**src/rtl/gp_engine_pkg.sv**
```systemverilog
// Shared types and constants for the GP engine trigger path: FSM states, config
// word field layout and the lowest-pending-source priority pick.
package gp_engine_pkg;

  localparam int unsigned NumSrc = 4;

  localparam int unsigned CfgEnBit   = 31;
  localparam int unsigned CfgRdWrBit = 30;
  localparam int unsigned CfgByteMsb = 23;
  localparam int unsigned CfgByteLsb = 16;
  localparam int unsigned CfgOffMsb  = 15;
  localparam int unsigned CfgOffLsb  = 0;

  typedef enum logic [2:0] {
    StIdle,
    StFetch,
    StFetchWait,
    StBackoff,
    StArmed,
    StIssue,
    StRdWait
  } gp_state_e;

  typedef struct packed {
    logic        en;
    logic        rd0_wr1;
    logic [5:0]  rsvd;
    logic [7:0]  wr_byte;
    logic [15:0] offset;
  } trig_cfg_t;

  // Lowest set index wins; returns 0 for an empty mask.
  function automatic logic [1:0] lowest_src(input logic [NumSrc-1:0] pend);
    lowest_src = 2'd0;
    for (int i = NumSrc - 1; i >= 0; i--) begin
      if (pend[i]) lowest_src = 2'(i);
    end
  endfunction

endpackage

```
**src/rtl/gp_trig_edge_detect.sv**
```systemverilog
// Registered rising-edge detect on the trigger inputs feeding a per-source pending
// vector; a new edge beats a same-cycle service clear, flush beats everything.
module gp_trig_edge_detect
  import gp_engine_pkg::*;
(
  input  logic              i_clk,
  input  logic              i_rstn,
  input  logic [NumSrc-1:0] trig_i,
  input  logic [NumSrc-1:0] arm_i,
  input  logic [NumSrc-1:0] clr_i,
  input  logic              flush_i,
  output logic [NumSrc-1:0] pend_o
);

  logic [NumSrc-1:0] trig_q;
  logic [NumSrc-1:0] pend_q;
  logic [NumSrc-1:0] pend_d;
  logic [NumSrc-1:0] rise;

  assign rise = trig_i & ~trig_q & arm_i;

  always_comb begin
    pend_d = (pend_q & ~clr_i) | rise;
    if (flush_i) pend_d = '0;
  end

  always_ff @(posedge i_clk or posedge i_rstn) begin
    if (i_rstn) begin
      trig_q <= '0;
      pend_q <= '0;
    end else begin
      trig_q <= trig_i;
      pend_q <= pend_d;
    end
  end

  assign pend_o = pend_q;

endmodule

```
**src/rtl/gp_trigger_sequencer.sv**
```systemverilog
// GP engine control FSM: fetches the four trigger configs from the register file,
// then issues one master transaction per armed trigger edge, lowest source first.
module gp_trigger_sequencer
  import gp_engine_pkg::*;
#(
  parameter int unsigned           DATA_WIDTH = 32,
  parameter int unsigned           ADDR_WIDTH = 32,
  parameter logic [ADDR_WIDTH-1:0] BASE_ADDR  = '0,
  parameter int unsigned           TIMEOUT    = 255,
  parameter int unsigned           RETRY_GAP  = 15
) (
  input  logic                  i_clk,
  input  logic                  i_rstn,
  input  logic                  i_en,
  input  logic                  i_cfg_update,
  input  logic [NumSrc-1:0]     i_trig,
  output logic                  reg_rd_en,
  input  logic                  reg_rd_valid,
  input  logic [DATA_WIDTH-1:0] rd_trig_s1_config,
  input  logic [DATA_WIDTH-1:0] rd_trig_s2_config,
  input  logic [DATA_WIDTH-1:0] rd_trig_s3_config,
  input  logic [DATA_WIDTH-1:0] rd_trig_s4_config,
  output logic                  mst_o_valid,
  output logic [ADDR_WIDTH-1:0] mst_o_addr,
  output logic [DATA_WIDTH-1:0] mst_o_wr_data,
  output logic                  mst_o_rd0_wr1,
  input  logic                  mst_i_ready,
  input  logic                  mst_i_rd_valid,
  input  logic [DATA_WIDTH-1:0] mst_i_rd_data,
  output logic [DATA_WIDTH-1:0] o_last_rd_data,
  output logic                  o_busy,
  output logic                  o_done,
  output logic                  o_err
);

  localparam logic [7:0] TimeoutLast = 8'(TIMEOUT - 1);
  localparam logic [7:0] RetryLast   = 8'(RETRY_GAP - 1);

  gp_state_e             state_q;
  trig_cfg_t             cfg_q [NumSrc];
  logic [7:0]            cnt_q;
  logic [1:0]            sel_q;
  logic                  upd_pend_q;
  logic                  busy_q;
  logic                  rd_en_q;
  logic                  valid_q;
  logic [ADDR_WIDTH-1:0] addr_q;
  logic [DATA_WIDTH-1:0] wdata_q;
  logic                  rdwr_q;
  logic [DATA_WIDTH-1:0] last_rd_q;
  logic                  done_q;
  logic                  err_q;

  logic [31:0]       cfg_words [NumSrc];
  logic [NumSrc-1:0] pend;
  logic [NumSrc-1:0] arm;
  logic [NumSrc-1:0] clr_vec;
  logic [NumSrc-1:0] sel_onehot;
  logic [1:0]        next_sel;
  trig_cfg_t         next_cfg;
  logic              issue_to;
  logic              rd_to;
  logic              unused_rsvd;

  assign cfg_words[0] = rd_trig_s1_config[31:0];
  assign cfg_words[1] = rd_trig_s2_config[31:0];
  assign cfg_words[2] = rd_trig_s3_config[31:0];
  assign cfg_words[3] = rd_trig_s4_config[31:0];

  for (genvar g = 0; g < NumSrc; g++) begin : g_arm
    assign arm[g] = cfg_q[g].en;
  end

  assign unused_rsvd = ^{cfg_q[0].rsvd, cfg_q[1].rsvd, cfg_q[2].rsvd, cfg_q[3].rsvd};

  assign next_sel   = lowest_src(pend);
  assign next_cfg   = cfg_q[next_sel];
  assign sel_onehot = NumSrc'(1) << sel_q;

  assign issue_to = (state_q == StIssue) && !mst_i_ready && (cnt_q == TimeoutLast);
  assign rd_to    = (state_q == StRdWait) && !mst_i_rd_valid && (cnt_q == TimeoutLast);

  // Service clear for the source in flight: on the accepting handshake or on a timeout.
  always_comb begin
    clr_vec = '0;
    if (((state_q == StIssue) && mst_i_ready) || issue_to || rd_to) clr_vec = sel_onehot;
  end

  gp_trig_edge_detect u_edge (
    .i_clk   (i_clk),
    .i_rstn  (i_rstn),
    .trig_i  (i_trig),
    .arm_i   (arm),
    .clr_i   (clr_vec),
    .flush_i (~i_en),
    .pend_o  (pend)
  );

  always_ff @(posedge i_clk or posedge i_rstn) begin
    if (i_rstn) begin
      state_q    <= StIdle;
      cnt_q      <= '0;
      sel_q      <= '0;
      upd_pend_q <= 1'b0;
      busy_q     <= 1'b0;
      rd_en_q    <= 1'b0;
      valid_q    <= 1'b0;
      addr_q     <= '0;
      wdata_q    <= '0;
      rdwr_q     <= 1'b0;
      last_rd_q  <= '0;
      done_q     <= 1'b0;
      err_q      <= 1'b0;
      for (int i = 0; i < NumSrc; i++) cfg_q[i] <= '0;
    end else if (!i_en) begin
      // Abort: outputs back to reset values, fetched configs are kept.
      state_q    <= StIdle;
      cnt_q      <= '0;
      sel_q      <= '0;
      upd_pend_q <= 1'b0;
      busy_q     <= 1'b0;
      rd_en_q    <= 1'b0;
      valid_q    <= 1'b0;
      addr_q     <= '0;
      wdata_q    <= '0;
      rdwr_q     <= 1'b0;
      last_rd_q  <= '0;
      done_q     <= 1'b0;
      err_q      <= 1'b0;
    end else begin
      done_q <= 1'b0;
      unique case (state_q)
        StIdle: begin
          state_q    <= StFetch;
          rd_en_q    <= 1'b1;
          busy_q     <= 1'b1;
          upd_pend_q <= 1'b0;
        end
        StFetch: begin
          rd_en_q <= 1'b0;
          state_q <= StFetchWait;
        end
        StFetchWait: begin
          if (reg_rd_valid) begin
            for (int i = 0; i < NumSrc; i++) cfg_q[i] <= trig_cfg_t'(cfg_words[i]);
            state_q <= StArmed;
          end else begin
            cnt_q   <= '0;
            state_q <= StBackoff;
          end
        end
        StBackoff: begin
          if (cnt_q == RetryLast) begin
            state_q    <= StFetch;
            rd_en_q    <= 1'b1;
            upd_pend_q <= 1'b0;
          end else begin
            cnt_q <= cnt_q + 8'd1;
          end
        end
        StArmed: begin
          if (upd_pend_q) begin
            state_q    <= StFetch;
            rd_en_q    <= 1'b1;
            upd_pend_q <= 1'b0;
          end else if (|pend) begin
            sel_q   <= next_sel;
            addr_q  <= BASE_ADDR + ADDR_WIDTH'(next_cfg.offset);
            wdata_q <= DATA_WIDTH'(next_cfg.wr_byte);
            rdwr_q  <= next_cfg.rd0_wr1;
            valid_q <= 1'b1;
            cnt_q   <= '0;
            state_q <= StIssue;
          end
        end
        StIssue: begin
          if (mst_i_ready) begin
            valid_q <= 1'b0;
            cnt_q   <= '0;
            if (rdwr_q) begin
              done_q  <= 1'b1;
              state_q <= StArmed;
            end else begin
              state_q <= StRdWait;
            end
          end else if (cnt_q == TimeoutLast) begin
            err_q   <= 1'b1;
            valid_q <= 1'b0;
            state_q <= StArmed;
          end else begin
            cnt_q <= cnt_q + 8'd1;
          end
        end
        StRdWait: begin
          if (mst_i_rd_valid) begin
            last_rd_q <= mst_i_rd_data;
            done_q    <= 1'b1;
            state_q   <= StArmed;
          end else if (cnt_q == TimeoutLast) begin
            err_q   <= 1'b1;
            state_q <= StArmed;
          end else begin
            cnt_q <= cnt_q + 8'd1;
          end
        end
        default: state_q <= StIdle;
      endcase
      // A request arriving while a fetch is being entered is kept for the next idle point.
      if (i_cfg_update) upd_pend_q <= 1'b1;
    end
  end

  assign reg_rd_en      = rd_en_q;
  assign mst_o_valid    = valid_q;
  assign mst_o_addr     = addr_q;
  assign mst_o_wr_data  = wdata_q;
  assign mst_o_rd0_wr1  = rdwr_q;
  assign o_last_rd_data = last_rd_q;
  assign o_busy         = busy_q;
  assign o_done         = done_q;
  assign o_err          = err_q;

endmodule
```
**config.mk**
```make
export PLATFORM = asap7
export DESIGN_NAME = gp_trigger_sequencer
export DESIGN_NICKNAME = d
export VERILOG_FILES = /design/src/rtl/gp_engine_pkg.sv /design/src/rtl/gp_trig_edge_detect.sv /design/src/rtl/gp_trigger_sequencer.sv
export SDC_FILE = /design/constraint.sdc
export NUM_CORES = 1
export LEC_CHECK = 0
export ABC_CLOCK_PERIOD_IN_PS = 530
export BUFFER_PORTS_ARGS = -buffer_cell BUFx3_ASAP7_75t_R
export CAP_MARGIN = 30
export CORE_ASPECT_RATIO = 0.6
export CORE_MARGIN = 3
export CORE_UTILIZATION = 55
export CORNER = BC
export CTS_CLUSTER_DIAMETER = 10
export DETAILED_ROUTE_END_ITERATION = 16
export HOLD_SLACK_MARGIN = 8.0
export PLACE_DENSITY = 0.83
export SLEW_MARGIN = 15
export SYNTH_ARGS = -nofsm -noshare
export SYNTH_HDL_FRONTEND = slang
export SYNTH_HIERARCHICAL = 1
export SYNTH_MINIMUM_KEEP_SIZE = 0
export SYNTH_SLANG_ARGS = --single-unit
```
**constraint.sdc**
```tcl
# times in ps, capacitances in fF
create_clock -name i_clk -period 530 [get_ports i_clk]
set_clock_uncertainty 15 [all_clocks]
set_input_delay 53 -clock i_clk [delete_from_list [all_inputs] [get_ports i_clk]]
set_output_delay 53 -clock i_clk [all_outputs]
set_load 10 [all_outputs]
```
==> impl_metrics.env, run 1 <==
export IMPL_status="finished clean"
export IMPL_crit_fanout=49
export IMPL_cts_tree="done"
export IMPL_synth_area_per_cell_um2=0.152
export IMPL_area_growth_pct=40.2
export IMPL_synth_seq_area_share=0.505
export IMPL_die_h_um=18.4
export IMPL_startpoint_type="register"
export IMPL_tightest_slew_ps=206
export IMPL_grt_pass1_wl_um=6130
export IMPL_max_slew_margin=0.357
export IMPL_synth_top_area_frac=0.505
export IMPL_drt_pass1_iterations=4
export IMPL_worst_setup_path_end_kind="register"
export IMPL_via_count=12488
export IMPL_syn_inst=930
export IMPL_layout_setup_ws_ps=145
export IMPL_setup_tns_final_ps=0
export IMPL_cts_buffers=17
export IMPL_die_x_um=26.7
export IMPL_layout_drive_gt1_share=0.509
export IMPL_drv_slew=0
export IMPL_grt_max_degree=57
export IMPL_drt_wirelength_per_cell_um=2.45
export IMPL_synth_top_area_cell="DFFASRHQNx1"
export IMPL_grt_util_all_layers=0.0991
export IMPL_yosys_warnings=33
export IMPL_fmax_mhz=2600
export IMPL_nNetsFinal=1853
export IMPL_yosysMostFrequentCell="DFFASRHQNx1"
export IMPL_drc_errors=0
export IMPL_drt_initial_drc_count=326
export IMPL_dieArea_um2=491
export IMPL_h_tree_depth=4
export IMPL_antenna_cells=0
export IMPL_hold_viol=0
export IMPL_p_sw_w=0.000710
export IMPL_port_buffers=208
export IMPL_cts_resized=0
export IMPL_p_per_area_nw_per_um2=10900
export IMPL_netlist_area_um2=141
export IMPL_min_period_ps=385
export IMPL_final_setup_viol_count=0
export IMPL_via_per_inst=7.00
export IMPL_placementRows=45
export IMPL_io_pins=273
export IMPL_core_area_um2=251
export IMPL_cts_root_buf="BUFx4"
export IMPL_synth_main_ff_cell="DFFASRHQNx1"
export IMPL_cts_clk_slew_worst_paths_ps=14
export IMPL_r2r_start="state_q[0]"
export IMPL_rsz0062_at_grt="no"
export IMPL_pwr_share_clk=0.217
export IMPL_holdBufCountCts=280
export IMPL_grt_remaining_overflow=0
export IMPL_synth_seq_cells=188
export IMPL_drv_cap=0
export IMPL_power_internal_w=0.00144
export IMPL_dp_slack_ps=189
export IMPL_pwr_share_comb=0.398
export IMPL_leakagePower_nw=104
export IMPL_vdd_ir_drop_max_uv=5250
export IMPL_totalWireLength_um=4370
export IMPL_fillers=1015
export IMPL_swShare=0.330
export IMPL_reg2reg_to="cfg_q[16]"
export IMPL_ys_top_cells_by_area="DFFASRHQNx1, OA21x2, NAND2x1"
export IMPL_reg2reg_slack_ps=145
export IMPL_grt_pass1_vias=10945
export IMPL_clkLatencyLatePin_ps=65
export IMPL_arrival_ps=420
export IMPL_p_seq_frac=0.385
export IMPL_hpwl_um=2730
export IMPL_min_path_type="primary input to register"
export IMPL_synth_distinct_cells=40
export IMPL_endpoint="cfg_q[16]"
export IMPL_place_gp_congestion=0.560
export IMPL_clock_sinks=188
export IMPL_postCtsSetupRepairBufs=0
export IMPL_reg2reg_depth=6
export IMPL_required_ps=565
export IMPL_clk_path_buf_depth=2
export IMPL_final_antenna_net_count=0
export IMPL_synth_common_cells="DFFASRHQNx1, OA21x2, NAND2x1, INVx1, BUFx2"
export IMPL_criticalPathCategory="register to register"
export IMPL_period_share=0.727
export IMPL_synth_async_reset_ratio=1.00
export IMPL_crit_start="state_q[0]"
export IMPL_start_util=0.563
==> cells in the final DEF (no fill, tap or decap), types with 11 or more instances in the layout <==
cell,count
AND3x1,62
AO21x1,12
AO22x1,32
AO32x2,19
BUFx10,17
BUFx2,395
BUFx3,215
DFFASRHQNx1,188
INVx1,86
NAND2x1,115
NOR2x1,11
OA21x2,167
OAI21x1,52
TIEHIx1,188
TIELOx1,40
==> per-stage QoR <==
stage	area, um2	hold slack [ps]	cells	util	total power (W)
3_5_place_dp	164	24.8	1358	0.652	0.00157
4_1_cts	189	-14.9	1670	0.756	0.00210
3_3_place_gp	163	24.6	1356	0.650	0.00156
6_report	198	10.8	1785	0.789	0.00215
2_1_floorplan	151	23.1	1155	-	0.00149
5_1_grt	198	7.60	1785	0.789	0.00221
==> worst max-delay path, stage by stage (launching register included) <==
cell and delay, ps:
DFFASRHQNx1 85, INVx3 23, OR5x2 93, BUFx6f 50
NAND2x1 19, OA21x2 18, BUFx2 13
==> flip-flops by register name (all words and copies together), names as in the netlist <==
register and cells:
cfg_q 100, o_last_rd_data 32, mst_o_addr 16, cnt_q 8
mst_o_wr_data 8, arm 4, u_edge/pend_o 4, u_edge/trig_q 4
state_q 3, sel_q 2, mst_o_rd0_wr1 1, mst_o_valid 1
o_busy 1, o_done 1, o_err 1, reg_rd_en 1
upd_pend_q 1
==> final cells by class <==
| class | instances | area [um2] | share of cell area |
|---|---|---|---|
| inverter | 91 | 4.11 | 0.0208 |
| timing repair buffer | 617 | 48.9 | 0.247 |
| clock inverter | 7 | 0.569 | 0.00288 |
| tap | 90 | 2.62 | 0.0133 |
| multi-input combinational | 539 | 55.5 | 0.280 |
| sequential | 188 | 71.3 | 0.360 |
| tie | 228 | 9.97 | 0.0504 |
| clock buffer | 25 | 4.88 | 0.0247 |
==> metal layers <==
layer | wire [um] | GRT usage | vias up
M4 | 626 | 0.0470 | 236
M6 | 0 | 0 | 0
M7 | 0 | 0 | -
M2 | 1240 | 0.192 | 6692
M5 | 329 | 0.0501 | 0
M3 | 2170 | 0.198 | 1157
M1 | - | - | 4403
==> power by group through the flow <==
stage,Combinational [W],Sequential (W),Clock [W]
3_5_place_dp,0.000738,0.000835,0
3_3_place_gp,0.000724,0.000834,0
6_report,0.000857,0.000829,0.000467
4_1_cts,0.000810,0.000825,0.000463
5_1_grt,0.000886,0.000837,0.000483
2_1_floorplan,0.000675,0.000820,0
==> how the worst min path moves through the flow <==
stage,startpoint,to,slack (ps),cells after the start
after floorplan,o_err,o_err,23,1
after global placement,o_err,o_err,25,1
after detailed placement,o_err,o_err,25,1
after CTS,rd_trig_s3_config[30],cfg_q[62],-15,2
after global routing,reg_rd_valid,state_q[2],8,3
final,mst_i_ready,o_done,11,4
==> cell families after synthesis <==
logic type | after synthesis | share of synthesized area
and+or+nand+nor | 224 | 0.145
DFF | 188 | 0.505
AOI/OAI and AO/OA | 315 | 0.248
other | 3 | 0.000931
buffers and inverters | 200 | 0.100
Note: power is estimated with default switching activity, not from simulation.
==> run 2: changes to the inputs <==
--- a/config.mk
+++ b/config.mk
@@ -5,17 +5,17 @@
 export SDC_FILE = /design/constraint.sdc
 export NUM_CORES = 1
 export LEC_CHECK = 0
-export ABC_CLOCK_PERIOD_IN_PS = 530
+export ABC_CLOCK_PERIOD_IN_PS = 330
 export BUFFER_PORTS_ARGS = -buffer_cell BUFx3_ASAP7_75t_R
 export CAP_MARGIN = 30
 export CORE_ASPECT_RATIO = 0.6
 export CORE_MARGIN = 3
-export CORE_UTILIZATION = 55
+export CORE_UTILIZATION = 50
 export CORNER = BC
 export CTS_CLUSTER_DIAMETER = 10
 export DETAILED_ROUTE_END_ITERATION = 16
 export HOLD_SLACK_MARGIN = 8.0
-export PLACE_DENSITY = 0.83
+export PLACE_DENSITY = 0.79
 export SLEW_MARGIN = 15
 export SYNTH_ARGS = -nofsm -noshare
 export SYNTH_HDL_FRONTEND = slang
==> constraint.sdc (replaced) <==
# times in ps, capacitances in fF
create_clock -name i_clk -period 330 [get_ports i_clk]
set_clock_uncertainty 15 [all_clocks]
set_input_delay 33 -clock i_clk [delete_from_list [all_inputs] [get_ports i_clk]]
set_output_delay 33 -clock i_clk [all_outputs]
set_load 10 [all_outputs]
==> run 2 against run 1 <==
Compared with the run above: first-iteration DRC count did not move; core utilization fell by 0.99 points; sequential share of layout area fell by 2.8 points; count of clock-buffer cells in the layout fell by 5.
==> impl_metrics.env, run 2 (synthesis results as in run 1) <==
export IMPL_cts_buffers=17
export IMPL_fmax_mhz=3620
export IMPL_worst_setup_path_end_kind="register"
export IMPL_drc_errors=0
export IMPL_hold_viol=0
export IMPL_area_growth_pct=51.8
export IMPL_drt_pass1_iterations=4
export IMPL_setup_tns_final_ps=0
export IMPL_cts_resized=0
export IMPL_start_util=0.513
export IMPL_startpoint_type="register"
export IMPL_dieArea_um2=526
export IMPL_status="finished clean"
export IMPL_dp_slack_ps=69.1
export IMPL_largest_reg_flops=100
export IMPL_multi_input_area_um2=55.5
export IMPL_layout_common_cells="BUFx2, BUFx3, DFFASRHQNx1, TIEHIx1, OA21x2"
export IMPL_m3_length_um=2460
export IMPL_crit_fanout=28
export IMPL_drv_cap=0
export IMPL_required_ps=360
export IMPL_layout_commonest_cell="BUFx2"
export IMPL_drt_wirelength_per_cell_um=2.43
export IMPL_via_per_inst=6.80
export IMPL_grt_util_all_layers=0.0931
export IMPL_port_buffers=208
export IMPL_die_x_um=27.7
export IMPL_tightest_slew_ps=184
export IMPL_antenna_cells=0
export IMPL_grt_pass1_vias=10918
export IMPL_grt_max_degree=65
export IMPL_via_count=13515
export IMPL_die_h_um=19.0
export IMPL_top_register="cfg_q"
export IMPL_h_tree_depth=4
export IMPL_period_share=0.836
export IMPL_nNetsFinal=2052
export IMPL_criticalPathCategory="register to register"
export IMPL_min_period_ps=276
export IMPL_grt_pass1_wl_um=6150
export IMPL_final_setup_viol_count=0
export IMPL_leakagePower_nw=117
export IMPL_drv_slew=0
export IMPL_max_slew_margin=0.425
export IMPL_cts_clk_slew_worst_paths_ps=12
export IMPL_fillers=1108
export IMPL_drt_initial_drc_count=326
export IMPL_totalWireLength_um=4830
export IMPL_hpwl_um=2810
export IMPL_layout_drive_gt1_share=0.560
export IMPL_arrival_ps=306
export IMPL_final_antenna_net_count=0
export IMPL_p_per_area_nw_per_um2=18100
export IMPL_vdd_ir_drop_max_uv=12000
export IMPL_placementRows=47
export IMPL_m2_length_um=1330
export IMPL_rsz0062_at_grt="no"
export IMPL_wl_m4_um=642
export IMPL_regArea_um2=71.3
export IMPL_maxUsedRoutingLayer="M5"
export IMPL_place_gp_congestion=0.544
export IMPL_cts_tree="done"
export IMPL_layout_setup_ws_ps=54.1
export IMPL_clock_sinks=188
export IMPL_postCtsSetupRepairBufs=0
export IMPL_cts_root_buf="BUFx8"
export IMPL_reg2reg_slack_ps=54
export IMPL_core_area_um2=275
export IMPL_io_pins=273
export IMPL_clk_path_buf_depth=2
export IMPL_clkLatencyLatePin_ps=63
export IMPL_grt_remaining_overflow=0
export IMPL_min_path_type="primary input to register"
==> run 2: cell types whose count changed in the layout (fill, tap and decap cells not counted), sizes merged <==
cell	delta
BUF	+194
INV	+5
==> run 2: layout make-up <==
| cell class | instances | share of cell area |
|---|---|---|
| sequential | 188 | 0.333 |
| tie | 228 | 0.0466 |
| tap | 94 | 0.0128 |
| inverter | 91 | 0.0193 |
| clock buffer | 20 | 0.0278 |
| multi-input combinational | 539 | 0.259 |
| timing repair buffer | 816 | 0.297 |
| clock inverter | 12 | 0.00477 |
==> run 2: path summary, 6_finish.rpt <==
path                                       startpoint            endpoint  cells past startpoint
worst max register to register             state_q[0]          cfg_q[113]                      6
worst max-delay path                       state_q[0]          cfg_q[113]                      6
max in group asynchronous                      i_rstn  o_last_rd_data[30]                      7
worst min register to register                  o_err               o_err                      1
min in group asynchronous                      i_rstn           cfg_q[15]                      6
worst min-delay path            rd_trig_s3_config[15]           cfg_q[47]                      5
==> run 2: worst max-delay path, cell delays in order (launching register included) <==
cell	delay, ps
DFFASRHQNx1	48
INVx3	14
OR5x2	82
BUFx6f	36
NAND2x1	18
OA21x2	18
BUFx2	13
==> run 2: power by group <==
group	total (W)	switching, W	internal, W	leakage [nW]
Sequential	0.00133	0.000202	0.00112	21.4
Combinational	0.00163	0.000687	0.000944	88.9
Clock	0.000922	0.000385	0.000537	6.73
==> run 2: timing repair <==
| action | CTS | global route |
|---|---|---|
| endpoints found under the setup margin | 0 | 0 |
| hold buffers | 283 | 298 |
| endpoints found under the hold margin | 225 | 155 |
==> run 2: metal layers <==
metal / vias to the layer above / global-route usage
M4: 261 / 0.0418
M2: 7171 / 0.185
M6: 0 / 0
M3: 1282 / 0.182
M1: 4801 / -
M5: 0 / 0.0490
M7: - / 0
==> run 2: metrics by stage <==
stage / util / cell area, um2 / hold slack (ps) / total power (W) / instances
floorplan: - / 151 / 8.03 / 0.00239 / 1155
global placement: 0.600 / 165 / 19.2 / 0.00251 / 1375
detailed placement: 0.600 / 165 / 19.2 / 0.00253 / 1375
CTS: 0.700 / 192 / -31.0 / 0.00363 / 1690
global route: 0.779 / 214 / 9.82 / 0.00397 / 1988
finish: 0.779 / 214 / 10.0 / 0.00388 / 1988
